==> src/rtl/rot_serializer.sv <==
// rot_serializer: one-word buffer plus MSB-first framed serial shifter.
// Optional even-parity trailer bit enabled by defining PARITY_EN.
`ifndef DATA_WIDTH
`define DATA_WIDTH 8
`endif

module rot_serializer #(
  parameter int WIDTH = `DATA_WIDTH
) (
  input  logic             clk,
  input  logic             rst,
  input  logic [WIDTH-1:0] din,
  input  logic             din_valid,
  output logic             din_ready,
  output logic             sdo,
  output logic             sdo_valid,
  output logic             frame_start,
  output logic             frame_end,
  output logic             busy
);

  localparam int CW = $clog2(WIDTH);
  localparam logic [CW-1:0] LAST = CW'(WIDTH - 1);

`ifdef PARITY_EN
  typedef enum logic [1:0] {IDLE, SHIFT, PAR} state_t;
`else
  typedef enum logic {IDLE, SHIFT} state_t;
`endif

  state_t           state, state_n;
  logic [WIDTH-1:0] hold;
  logic             hold_full;
  logic [WIDTH-1:0] shreg;
  logic [CW-1:0]    cnt;
  logic             load;
  logic             accept;
  logic             last_bit;
`ifdef PARITY_EN
  logic             par;
`endif

  assign accept   = din_valid & ~hold_full;
  assign last_bit = (state == SHIFT) && (cnt == LAST);

  // State register
  always_ff @(posedge clk or negedge rst) begin
    if (!rst) state <= IDLE;
    else      state <= state_n;
  end

  // Next state and buffer-to-shifter transfer decision
  always_comb begin
    state_n = state;
    load    = 1'b0;
    unique case (state)
      IDLE: begin
        if (hold_full) begin
          load    = 1'b1;
          state_n = SHIFT;
        end
      end
      SHIFT: begin
        if (cnt == LAST) begin
`ifdef PARITY_EN
          state_n = PAR;
`else
          if (hold_full) begin
            load    = 1'b1;
            state_n = SHIFT;
          end else begin
            state_n = IDLE;
          end
`endif
        end
      end
`ifdef PARITY_EN
      PAR: begin
        if (hold_full) begin
          load    = 1'b1;
          state_n = SHIFT;
        end else begin
          state_n = IDLE;
        end
      end
`endif
      default: state_n = IDLE;
    endcase
  end

  // Holding buffer, shift register and bit counter
  always_ff @(posedge clk or negedge rst) begin
    if (!rst) begin
      hold      <= '0;
      hold_full <= 1'b0;
      shreg     <= '0;
      cnt       <= '0;
`ifdef PARITY_EN
      par       <= 1'b0;
`endif
    end else begin
      if (accept) begin
        hold      <= din;
        hold_full <= 1'b1;
      end else if (load) begin
        hold_full <= 1'b0;
      end
      if (load) begin
        shreg <= hold;
        cnt   <= '0;
`ifdef PARITY_EN
        par   <= ^hold;
`endif
      end else if (state == SHIFT) begin
        shreg <= shreg << 1;
        cnt   <= (cnt == LAST) ? '0 : cnt + 1'b1;
      end
    end
  end

  // Outputs decoded from registered state only
  always_comb begin
    din_ready   = ~hold_full;
    sdo_valid   = (state != IDLE);
    busy        = (state != IDLE) | hold_full;
    frame_start = (state == SHIFT) && (cnt == '0);
    sdo         = 1'b0;
`ifdef PARITY_EN
    frame_end   = (state == PAR);
    if (state == SHIFT)    sdo = shreg[WIDTH-1];
    else if (state == PAR) sdo = par;
`else
    frame_end   = last_bit;
    if (state == SHIFT)    sdo = shreg[WIDTH-1];
`endif
  end

endmodule

==> config.mk <==
export PLATFORM = asap7
export DESIGN_NAME = rot_serializer
export DESIGN_NICKNAME = d
export VERILOG_FILES = /design/src/rtl/rot_serializer.sv
export SDC_FILE = /design/constraint.sdc
export NUM_CORES = 1
export LEC_CHECK = 0
export BUFFER_PORTS_ARGS = -buffer_cell BUFx2_ASAP7_75t_R
export CELL_PAD_IN_SITES_DETAIL_PLACEMENT = 2
export CELL_PAD_IN_SITES_GLOBAL_PLACEMENT = 2
export CORE_ASPECT_RATIO = 1.2
export CORE_MARGIN = 2
export CORE_UTILIZATION = 41
export CORNER = TC
export CTS_CLUSTER_SIZE = 28
export DETAILED_ROUTE_END_ITERATION = 8
export PLACE_DENSITY = 0.89
export REMOVE_ABC_BUFFERS = 1
export SETUP_SLACK_MARGIN = 50.0
export SLEW_MARGIN = 10
export SYNTH_ARGS = -nofsm -noshare
export SYNTH_HDL_FRONTEND = slang
export SYNTH_SLANG_ARGS = --single-unit
==> constraint.sdc <==
# times in ps, capacitances in fF
create_clock -name clk -period 400 [get_ports clk]
set_clock_uncertainty 15 [all_clocks]
set_input_delay 40 -clock clk [delete_from_list [all_inputs] [get_ports clk]]
set_output_delay 40 -clock clk [all_outputs]
set_load 2 [all_outputs]
==> summary.txt, run 1 <==
Finish
  • Final non-filler cell total: 183
  • N_diodes: 0
  • Fin nets: 149
  • Share of layout cells above drive strength 1: 21.9%
  • Final Util: 54.3%
  • Filler cells: 234
  • Register Area: 7.96 um^2
  • Area Overhead vs Synth: 22.7%
  • Multi-input logic area: 5.60 um^2

Critical path
  • Kind of critical path: register to output port
  • Crit-path max FO: 19
  • Nature of the critical path endpoint: output port
  • CP arrival: 278 ps
  • CP required: 345 ps
  • CP startpoint kind: register
  • Worst R2R Setup Slack: 130 ps

Floorplan
  • Core area: 33.5 um^2
  • Rows: 23
  • Die area: 101 um^2
  • Die X: 9.49 um
  • Initial core utilization: 44.3%
  • # IOs: 17
  • Die H: 10.6 um

Pwr
  • P_int: 158 uW
  • Power share of the combinational group: 40.3%
  • Pleak: 0.0105 uW
  • Reg power frac: 48.5%
  • Power share of the clock group: 11.2%
  • Switching Share: 40.1%
  • VDD IR max: 6.02 mV
  • NetSw: 106 uW
  • Power Density: 14500 nW/um^2

Detailed routing
  • Total number of vias: 1017
  • Post-route ant nets: 0
  • DRC Markers: 0
  • Routed wire length: 329 um
  • TritonRoute pass-1 iters: 4
  • Via density: 5.56
  • Routed len/inst: 1.80 um
  • DRT iter0 DRCs: 33

Min path
  • Hold Crit Class: input port to register

Logic synthesis
  • Synthesized area per cell: 0.148 um^2
  • Sequential area share after synthesis: 53.6%
  • Post-synthesis cell area: 14.8 um^2
  • Syn. warnings: 1
  • Share of the synthesized area in the top cell type: 53.6%
  • Dominant cell type by area after synthesis: DFFASRHQNx1
  • Area contributors post-synth: DFFASRHQNx1, AO21x1, AO221x1, AND3x1, INVx1
  • Syn Inst Count: 100
  • Yosys cell types: 24
  • Yosys reg bits: 21

Timing
  • Setup-failing EPs final: 0
  • RSZ-0062 raised after global routing: no
  • Rel. slew slack: 50.2%
  • Final Cycle Share: 83.2%
  • Min Tclk post-route: 333 ps
  • Final Hold Vio Count: 0
  • TNS Setup: 0 ps
  • Slew @ Worst Pin: 159 ps
  • Max frequency: 3010 MHz
  • Max-slew violations: 0

Global route
  • Grt total ovfl: 0
  • Total track usage: 4.34%
  • Global-route wire length before repair: 538 um
  • Vias in the first global route: 1050
  • Largest net degree at the start of global routing: 22

Placement
  • Gpl congestion: 0.482
  • Placed insts: 177
  • IO Port Bufs: 16
  • DPL Wire Length: 244 um

Clocking
  • CTS Sinks: 21
  • Post-CTS Setup Repair Bufs: 0
  • Clock Tree Buf Depth: 2
  • Resize count post-CTS: 0
  • CTS tree: done
  • Total CTS buffers: 3
  • Root Driver: BUFx2
  • Cts hold-fix bufs: 2
  • Clk pin slew, worst setup/hold paths: 36 ps
  • Clock latency on the worst-skew pair: 49 ps
  • H-tree depth: 1

Job
  • Max_cap viols: 0

Outcome
  • Status: finished, final reports clean
[Yosys cell counts (all sizes together)]
library cell and instances:
DFFASRHQN 21, INV 18, AO21 11, AND3 9
NOR2 9, AO221 6, BUF 5, NAND2 5
OAI21 3, AND2 2, AO32 2, OA21 2
AND4 1, NOR3 1, OA211 1, OR2 1
OR3 1, OR4 1, TIEHI 1
[cell type report]
cell class / count / share of cell area, %
clock buffers: 4 / 1.60
inverters: 18 / 4.32
multi-input cells: 55 / 30.7
flip-flops and latches: 21 / 43.7
well taps: 46 / 7.37
tie cells: 21 / 5.04
repair buffers: 18 / 7.21
[placed cells by master (no fill, tap or decap)]
master        n
OA21x2        2
NAND2x1       4
OA211x2       1
AO32x1        2
NOR3x1        1
AND4x1        1
OAI21x1       3
TIEHIx1      21
AND2x2        1
OR3x1         1
OR2x2         1
INVx1        18
AO221x1       6
AO21x1       10
AND3x1        9
AO21x2        1
OR4x1         1
AND2x4        1
BUFx2        22
NAND2x2       1
NOR2x1        9
DFFASRHQNx1  21
[flip-flops by register name, summed over array words and instances (netlist names)]
| signal | cells |
|---|---|
| cnt | 3 |
| shreg | 8 |
| hold | 8 |
| hold_full | 1 |
| sdo_valid | 1 |
[power by group through the flow]
stage	Sequential, uW	Combinational, uW	Clock [uW]
after floorplan	126	82.9	0
after global placement	129	102	0
after detailed placement	130	105	0
after CTS	128	107	30.1
after global routing	130	112	31.9
final	128	106	29.6
[final timing paths]
kind | startpoint | to | depth (start not counted)
worst max-delay path | hold_full | busy | 2
worst min-delay path | din[4] | hold[4] | 3
worst max register to register | hold_full | hold[7] | 2
worst min register to register | hold[0] | shreg[0] | 2
max in group asynchronous | rst | shreg[4] | 3
min in group asynchronous | rst | cnt[0] | 3
[metrics by stage]
step / hold slack, ps / instance area, um^2 / power [uW] / setup slack, ps
after floorplan: 3.84 / 15.3 / 209 / 147
after global placement: 41.3 / 17.8 / 231 / 129
after detailed placement: 41.7 / 17.8 / 235 / 127
after CTS: 1.78 / 18.2 / 265 / 66.0
after global routing: 0.651 / 18.2 / 274 / 55.2
final: 3.30 / 18.2 / 264 / 67.3
[critical path: stages, from the launching register on]
cell and delay [ps]:
DFFASRHQNx1 127, NAND2x2 64, BUFx2 37
[metal layers]
layer | global-route usage, % | wire, um
M7 | 0 | 0
M6 | 0 | 0
M5 | 1.62 | 9
M4 | 2.36 | 29
M3 | 8.90 | 166
M2 | 8.22 | 123
[kinds of logic after synthesis]
| logic type | after synthesis | share of synthesized area [%] |
|---|---|---|
| AND/OR/NAND/NOR | 30 | 19.2 |
| flip-flops | 21 | 53.6 |
| AO/OA/AOI/OAI | 25 | 18.6 |
| buffers and inverters | 23 | 8.35 |
| other | 1 | 0.295 |
(Power assumes the default switching activity.)
==> run 2: changes to the inputs <==
- CORE_UTILIZATION: 41 -> 34
- PLACE_DENSITY: 0.89 -> 0.8
- clock period: 400 -> 270 ps (I/O delays scaled with it)
==> run 2 against run 1 <==
Utilization down 4.7 points; largest power group is now combinational logic; global-route usage down 0.34 points; critical path type unchanged; clock power up 87%; highest routed layer unchanged.
==> summary.txt, run 2 (synthesized netlist as in run 1, its figures left out) <==
Critical path
  • Nature of the critical path endpoint: output port
  • Crit-path max FO: 6 (-13)
  • CP arrival: 200 ps (-78 ps)
  • CP required: 228 ps (-117 ps)
  • Worst R2R Setup Slack: 43 ps (-86 ps)
  • R2r startpoint: cnt[1]
  • Worst setup path endpoint: frame_start
  • Kind of critical path: register to output port
  • R2R cell count: 4 (+2)
  • CP Launch Point: cnt[0]
  • CP startpoint kind: register
  • R2r endpoint: shreg[5]

Finish
  • Area Overhead vs Synth: 39.5%
  • Fin nets: 173 (+16%)
  • Most common cell after layout, fill and taps aside: BUFx2
  • Post-route cell area: 20.7 um^2 (+14%)
  • Largest regs: hold: 8 flops, shreg: 8 flops, cnt: 3 flops
  • Final non-filler cell total: 213 (+16%)
  • Share of layout cells above drive strength 1: 34.8% (+13 points)
  • N_diodes: 0 (unchanged)
  • Filler cells: 308 (+32%)
  • Commonest non-fill, non-tap cells in the layout: BUFx2, DFFASRHQNx1, TIEHIx1
  • Final Util: 49.7% (-4.7 points)

Detailed routing
  • DRC Markers: 0 (unchanged)
  • Routed len/inst: 1.59 um (-12%)
  • Post-route ant nets: 0 (unchanged)
  • Routed wire length: 338 um (+2.7%)
  • TritonRoute pass-1 iters: 2 (-2)
  • Total number of vias: 1118 (+9.9%)
  • Via density: 5.25 (-5.6%)
  • DRT iter0 DRCs: 22 (-33%)

Global route
  • Total track usage: 4.00% (-0.34 points)
  • Largest net degree at the start of global routing: 22 (unchanged)
  • Vias in the first global route: 1168 (+11%)
  • Grt total ovfl: 0 (unchanged)
  • Global-route wire length before repair: 567 um (+5.4%)

Pwr
  • Pleak: 0.0139 uW (+32%)
  • VDD IR max: 2.56 mV (-57%)
  • Power Density: 21800 nW/um^2 (+51%)

Job
  • Max_cap viols: 0 (unchanged)

Timing
  • RSZ-0062 raised after global routing: yes
  • Final Cycle Share: 89.5%
  • Slew @ Worst Pin: 97.6 ps (-61.6 ps)
  • TNS Setup: 0 ps (unchanged)
  • Max frequency: 4140 MHz
  • Setup-failing EPs final: 0 (unchanged)
  • Final Hold Vio Count: 0 (unchanged)
  • Rel. slew slack: 69.5% (+19 points)
  • Max-slew violations: 0 (unchanged)
  • Worst hold margin: 0.973 ps (-2.32 ps)
  • Min Tclk post-route: 242 ps

Placement
  • Gpl congestion: 0.487 (+1.1%)
  • IO Port Bufs: 16 (unchanged)
  • Placed insts: 186 (+5.1%)
  • Dpl cell area: 18.2 um^2 (+2.5%)
  • DPL Wire Length: 251 um (+3.1%)

Min path
  • Hold Crit Class: input port to register

Clocking
  • Root Driver: BUFx2
  • Total CTS buffers: 3 (unchanged)
  • H-tree depth: 1 (unchanged)
  • CTS tree: done
  • Clock latency on the worst-skew pair: 48 ps (about the same)
  • Clock Tree Buf Depth: 2 (unchanged)
  • CTS Sinks: 21 (unchanged)
  • Clk pin slew, worst setup/hold paths: 36 ps (about the same)

Outcome
  • Status: finished, final reports clean

Floorplan
  • Core area: 41.7 um^2 (+24%)
  • Initial core utilization: 35.6% (-8.7 points)
  • Rows: 26 (+13%)
  • # IOs: 17 (unchanged)
  • Die H: 11.2 um (+6.1%)
  • Die X: 10.0 um (+5.7%)
  • Die area: 113 um^2 (+12%)
run 2: how the worst min path moves through the flow:
stage,slack (ps),to,cells past startpoint,from
floorplan,-9,cnt[0],0,rst
global placement,29,cnt[1],1,rst
detailed placement,29,cnt[1],1,rst
CTS,0.4,cnt[1],3,rst
global route,2,hold_full,3,din_valid
finish,1,hold_full,3,din_valid
run 2: area by class of cell:
type | instances | area [um^2] | share of cell area (%)
sequential | 21 | 7.96 | 38.5
timing repair buffer | 42 | 3.43 | 16.5
inverter | 18 | 0.802 | 3.87
tie | 21 | 0.919 | 4.44
clock buffer | 4 | 0.423 | 2.04
multi-input combinational | 55 | 5.66 | 27.3
tap | 52 | 1.52 | 7.32
run 2: worst max-delay path: stages, from the launching register on:
cell and delay (ps):
DFFASRHQNx1 71, BUFx3 29, AND4x1 32, BUFx3 20
run 2: what timing repair did:
action | in CTS | in global routing
endpoints found under the setup margin | 13 | 18
pin swaps | 4 | 1
hold endpoints to repair | 29 | 1
setup buffers | 11 | 1
gates resized for setup | 6 | 1
hold buffers | 10 | 1
run 2: power by group:
part           internal [uW]  switching [uW]
Sequential               142            22.4
Combinational            116             115
Clock                   27.0            28.5
run 2: through the flow:
stage | total power (uW) | setup WS [ps]
2_1_floorplan | 310 | 17.2
3_3_place_gp | 350 | 53.2
3_5_place_dp | 356 | 47.1
4_1_cts | 449 | 26.2
5_1_grt | 472 | 19.7
6_report | 451 | 28.3
run 2: per-layer routing:
metal	GRT usage (%)	up-vias	wire length (um)
M3	9.21	36	185
M5	1.64	0	11
M1	-	433	-
M6	0	0	0
M4	0.975	9	18
M2	7.43	640	124
M7	0	-	0
==> run 3: changes to the inputs <==
- ABC_AREA: not set -> 1
==> run 3 against run 2 <==
Synthesized area grew 6.5%; largest power group unchanged; largest cell class unchanged; critical path type unchanged; cell area grew 14%; critical endpoint unchanged; combinational power grew 38%; non-clock buffer count grew 15.
==> summary.txt, run 3 <==
Outcome
  • Status: finished, final reports clean

Detailed routing
  • Post-route ant nets: 0 (unchanged)
  • Total number of vias: 1224 (+9.5%)
  • Routed wire length: 414 um (+22%)
  • Routed len/inst: 1.71 um (+7.8%)
  • TritonRoute pass-1 iters: 2 (unchanged)
  • Via density: 5.06 (-3.6%)
  • DRC Markers: 0 (unchanged)
  • DRT iter0 DRCs: 16 (-27%)

Logic synthesis
  • Area contributors post-synth: DFFASRHQNx1, AOI21x1, NAND2x1, NOR2x1, AO21x1
  • Syn. warnings: 1 (unchanged)
  • Dominant cell type by area after synthesis: DFFASRHQNx1
  • Main synth FF type: DFFASRHQNx1
  • Yosys cell types: 21 (-13%)
  • Synth top cells by count: DFFASRHQNx1, INVx1, AOI21x1
  • Count leader, synth: DFFASRHQNx1
  • Async SR Flop Fraction: 100% (unchanged)
  • Post-synthesis cell area: 15.8 um^2 (+6.5%)
  • Sequential area share after synthesis: 50.4% (-3.3 points)
  • Yosys reg bits: 21 (unchanged)
  • Synthesized area per cell: 0.142 um^2 (-4.1%)
  • Syn Inst Count: 111 (+11%)
  • Share of the synthesized area in the top cell type: 50.4% (-3.3 points)

Finish
  • Filler cells: 312 (+1.3%)
  • Fin nets: 200 (+16%)
  • N_diodes: 0 (unchanged)
  • Commonest non-fill, non-tap cells in the layout: BUFx2, DFFASRHQNx1, TIEHIx1
  • Most common cell after layout, fill and taps aside: BUFx2
  • Largest regs: hold: 8 flops, shreg: 8 flops, cnt: 3 flops
  • Area Overhead vs Synth: 49.2%
  • Post-route cell area: 23.6 um^2 (+14%)
  • Share of layout cells above drive strength 1: 37.8% (+3.0 points)

Floorplan
  • # IOs: 17 (unchanged)
  • Initial core utilization: 35.2% (-0.37 points)
  • Die area: 117 um^2 (+4.0%)
  • Core area: 44.9 um^2 (+7.6%)
  • Die H: 11.5 um (+2.1%)
  • Die X: 10.2 um (+1.9%)
  • Rows: 27 (+3.8%)

Timing
  • Min Tclk post-route: 250 ps (+7.86 ps)
  • Final Hold Vio Count: 0 (unchanged)
  • Max frequency: 4010 MHz (-3.1%)
  • Setup-failing EPs final: 0 (unchanged)
  • Rel. slew slack: 70.3% (+0.84 points)
  • Final Cycle Share: 92.4% (+2.9 points)
  • TNS Setup: 0 ps (unchanged)
  • Slew @ Worst Pin: 95.0 ps (-2.69 ps)
  • RSZ-0062 raised after global routing: yes
  • Max-slew violations: 0 (unchanged)

Clocking
  • Clock Tree Buf Depth: 2 (unchanged)
  • Total CTS buffers: 3 (unchanged)
  • CTS tree: done
  • Clock latency on the worst-skew pair: 48 ps (about the same)
  • H-tree depth: 1 (unchanged)
  • Clk pin slew, worst setup/hold paths: 36 ps (about the same)
  • CTS Sinks: 21 (unchanged)
  • Root Driver: BUFx2

Critical path
  • Kind of critical path: register to output port
  • Crit-path max FO: 3 (-3)
  • CP startpoint kind: register
  • CP arrival: 208 ps (+8 ps)
  • R2R cell count: 8 (+4)
  • R2r endpoint: shreg[7]
  • Worst R2R Setup Slack: 27 ps (-16 ps)
  • Nature of the critical path endpoint: output port
  • CP required: 228 ps (about the same)
  • R2r startpoint: cnt[0]

Placement
  • IO Port Bufs: 16 (unchanged)
  • Dpl cell area: 19.5 um^2 (+7.0%)
  • Gpl congestion: 0.499 (+2.5%)
  • DPL Wire Length: 263 um (+4.7%)

Min path
  • Hold Crit Class: input port to asynchronous set/reset pin

Global route
  • GRT M3 Usage: 10.4% (+1.2 points)
  • Global routing's busiest layer: M3
  • Vias in the first global route: 1312 (+12%)
  • Global-route wire length before repair: 632 um (+11%)
  • GR Util M4: 1.67% (+0.69 points)
  • Largest net degree at the start of global routing: 22 (unchanged)
  • Total track usage: 4.35% (+0.35 points)
  • Grt total ovfl: 0 (unchanged)
  • GR Util M2: 7.23% (-0.20 points)

Pwr
  • Power Density: 22800 nW/um^2 (+4.6%)
  • Pleak: 0.0182 uW (+31%)
  • Pwr Total: 538 uW (+19%)
  • VDD IR max: 3.95 mV (+54%)

Job
  • Max_cap viols: 0 (unchanged)
run 3: changes by cell type in the layout (fill, tap and decap cells not counted), moves of 2 or more:
cell | previous run | this run
NAND2x1 | 3 | 11
AOI21x1 | 0 | 15
BUFx3 | 15 | 19
BUFx6f | 2 | 10
AO221x1 | 6 | 0
OAI21x1 | 3 | 1
BUFx2 | 28 | 32
OA21x2 | 2 | 0
NOR2x2 | 0 | 3
run 3: power by group:
group,switching [uW],internal (uW),total [uW]
logic,162,158,320
registers,30.6,144,175
clock network,27.6,15.2,42.8
total,220,317,538
run 3: critical path, stage by stage (launching register included):
cell and delay [ps]:
DFFASRHQNx1 72, BUFx3 29, NOR2x2 12, AND3x1 26
BUFx3 20
run 3: repair_timing:
action	in CTS	in global routing
setup buffers	14	4
endpoints found under the hold margin	29	0
endpoints found under the setup margin	13	15
gates resized for setup	22	4
pin swaps	3	1
hold buffers	18	0
run 3: worst max path at each step:
stage               from     endpoint  slack (ps)  cells after the start
2_1_floorplan  hold_full     shreg[0]          24                      3
6_report       sdo_valid  frame_start          20                      4
3_3_place_gp      cnt[1]     shreg[2]          40                      5
3_5_place_dp      cnt[1]     shreg[4]          32                      5
4_1_cts        sdo_valid  frame_start          21                      4
5_1_grt        sdo_valid  frame_start          12                      4
run 3: cell families after synthesis:
| logic type | share of synthesized area [%] |
|---|---|
| AND/OR/NAND/NOR | 20.9 |
| AO/OA/AOI/OAI | 19.9 |
| buffers and inverters | 8.49 |
| flip-flops | 50.4 |
| other | 0.277 |
run 3: per-stage QoR:
step	cells	hold slack [ps]	setup WS, ps	util (%)
6_report	242	0.426	20.4	52.5
5_1_grt	242	0.925	12.2	52.5
4_1_cts	238	0.788	21.2	51.5
3_5_place_dp	202	29.6	31.5	43.4
3_3_place_gp	202	29.5	39.8	43.4
2_1_floorplan	127	-9.16	24.0	-
run 3: area by class of cell:
type / count / area, um^2 / share of cell area (%)
Multi-Input combinational cell: 64 / 6.63 / 28.1
Inverter: 21 / 1.04 / 4.39
Timing Repair Buffer: 57 / 5.16 / 21.9
Clock buffer: 4 / 0.292 / 1.24
Tap cell: 54 / 1.57 / 6.68
Sequential cell: 21 / 7.96 / 33.8
Tie cell: 21 / 0.919 / 3.90
run 3: layer usage:
layer	vias to the layer above	wire length [um]
M4	12	23
M2	695	138
M6	0	0
M5	0	11
M3	36	241
M7	-	0
M1	481	-
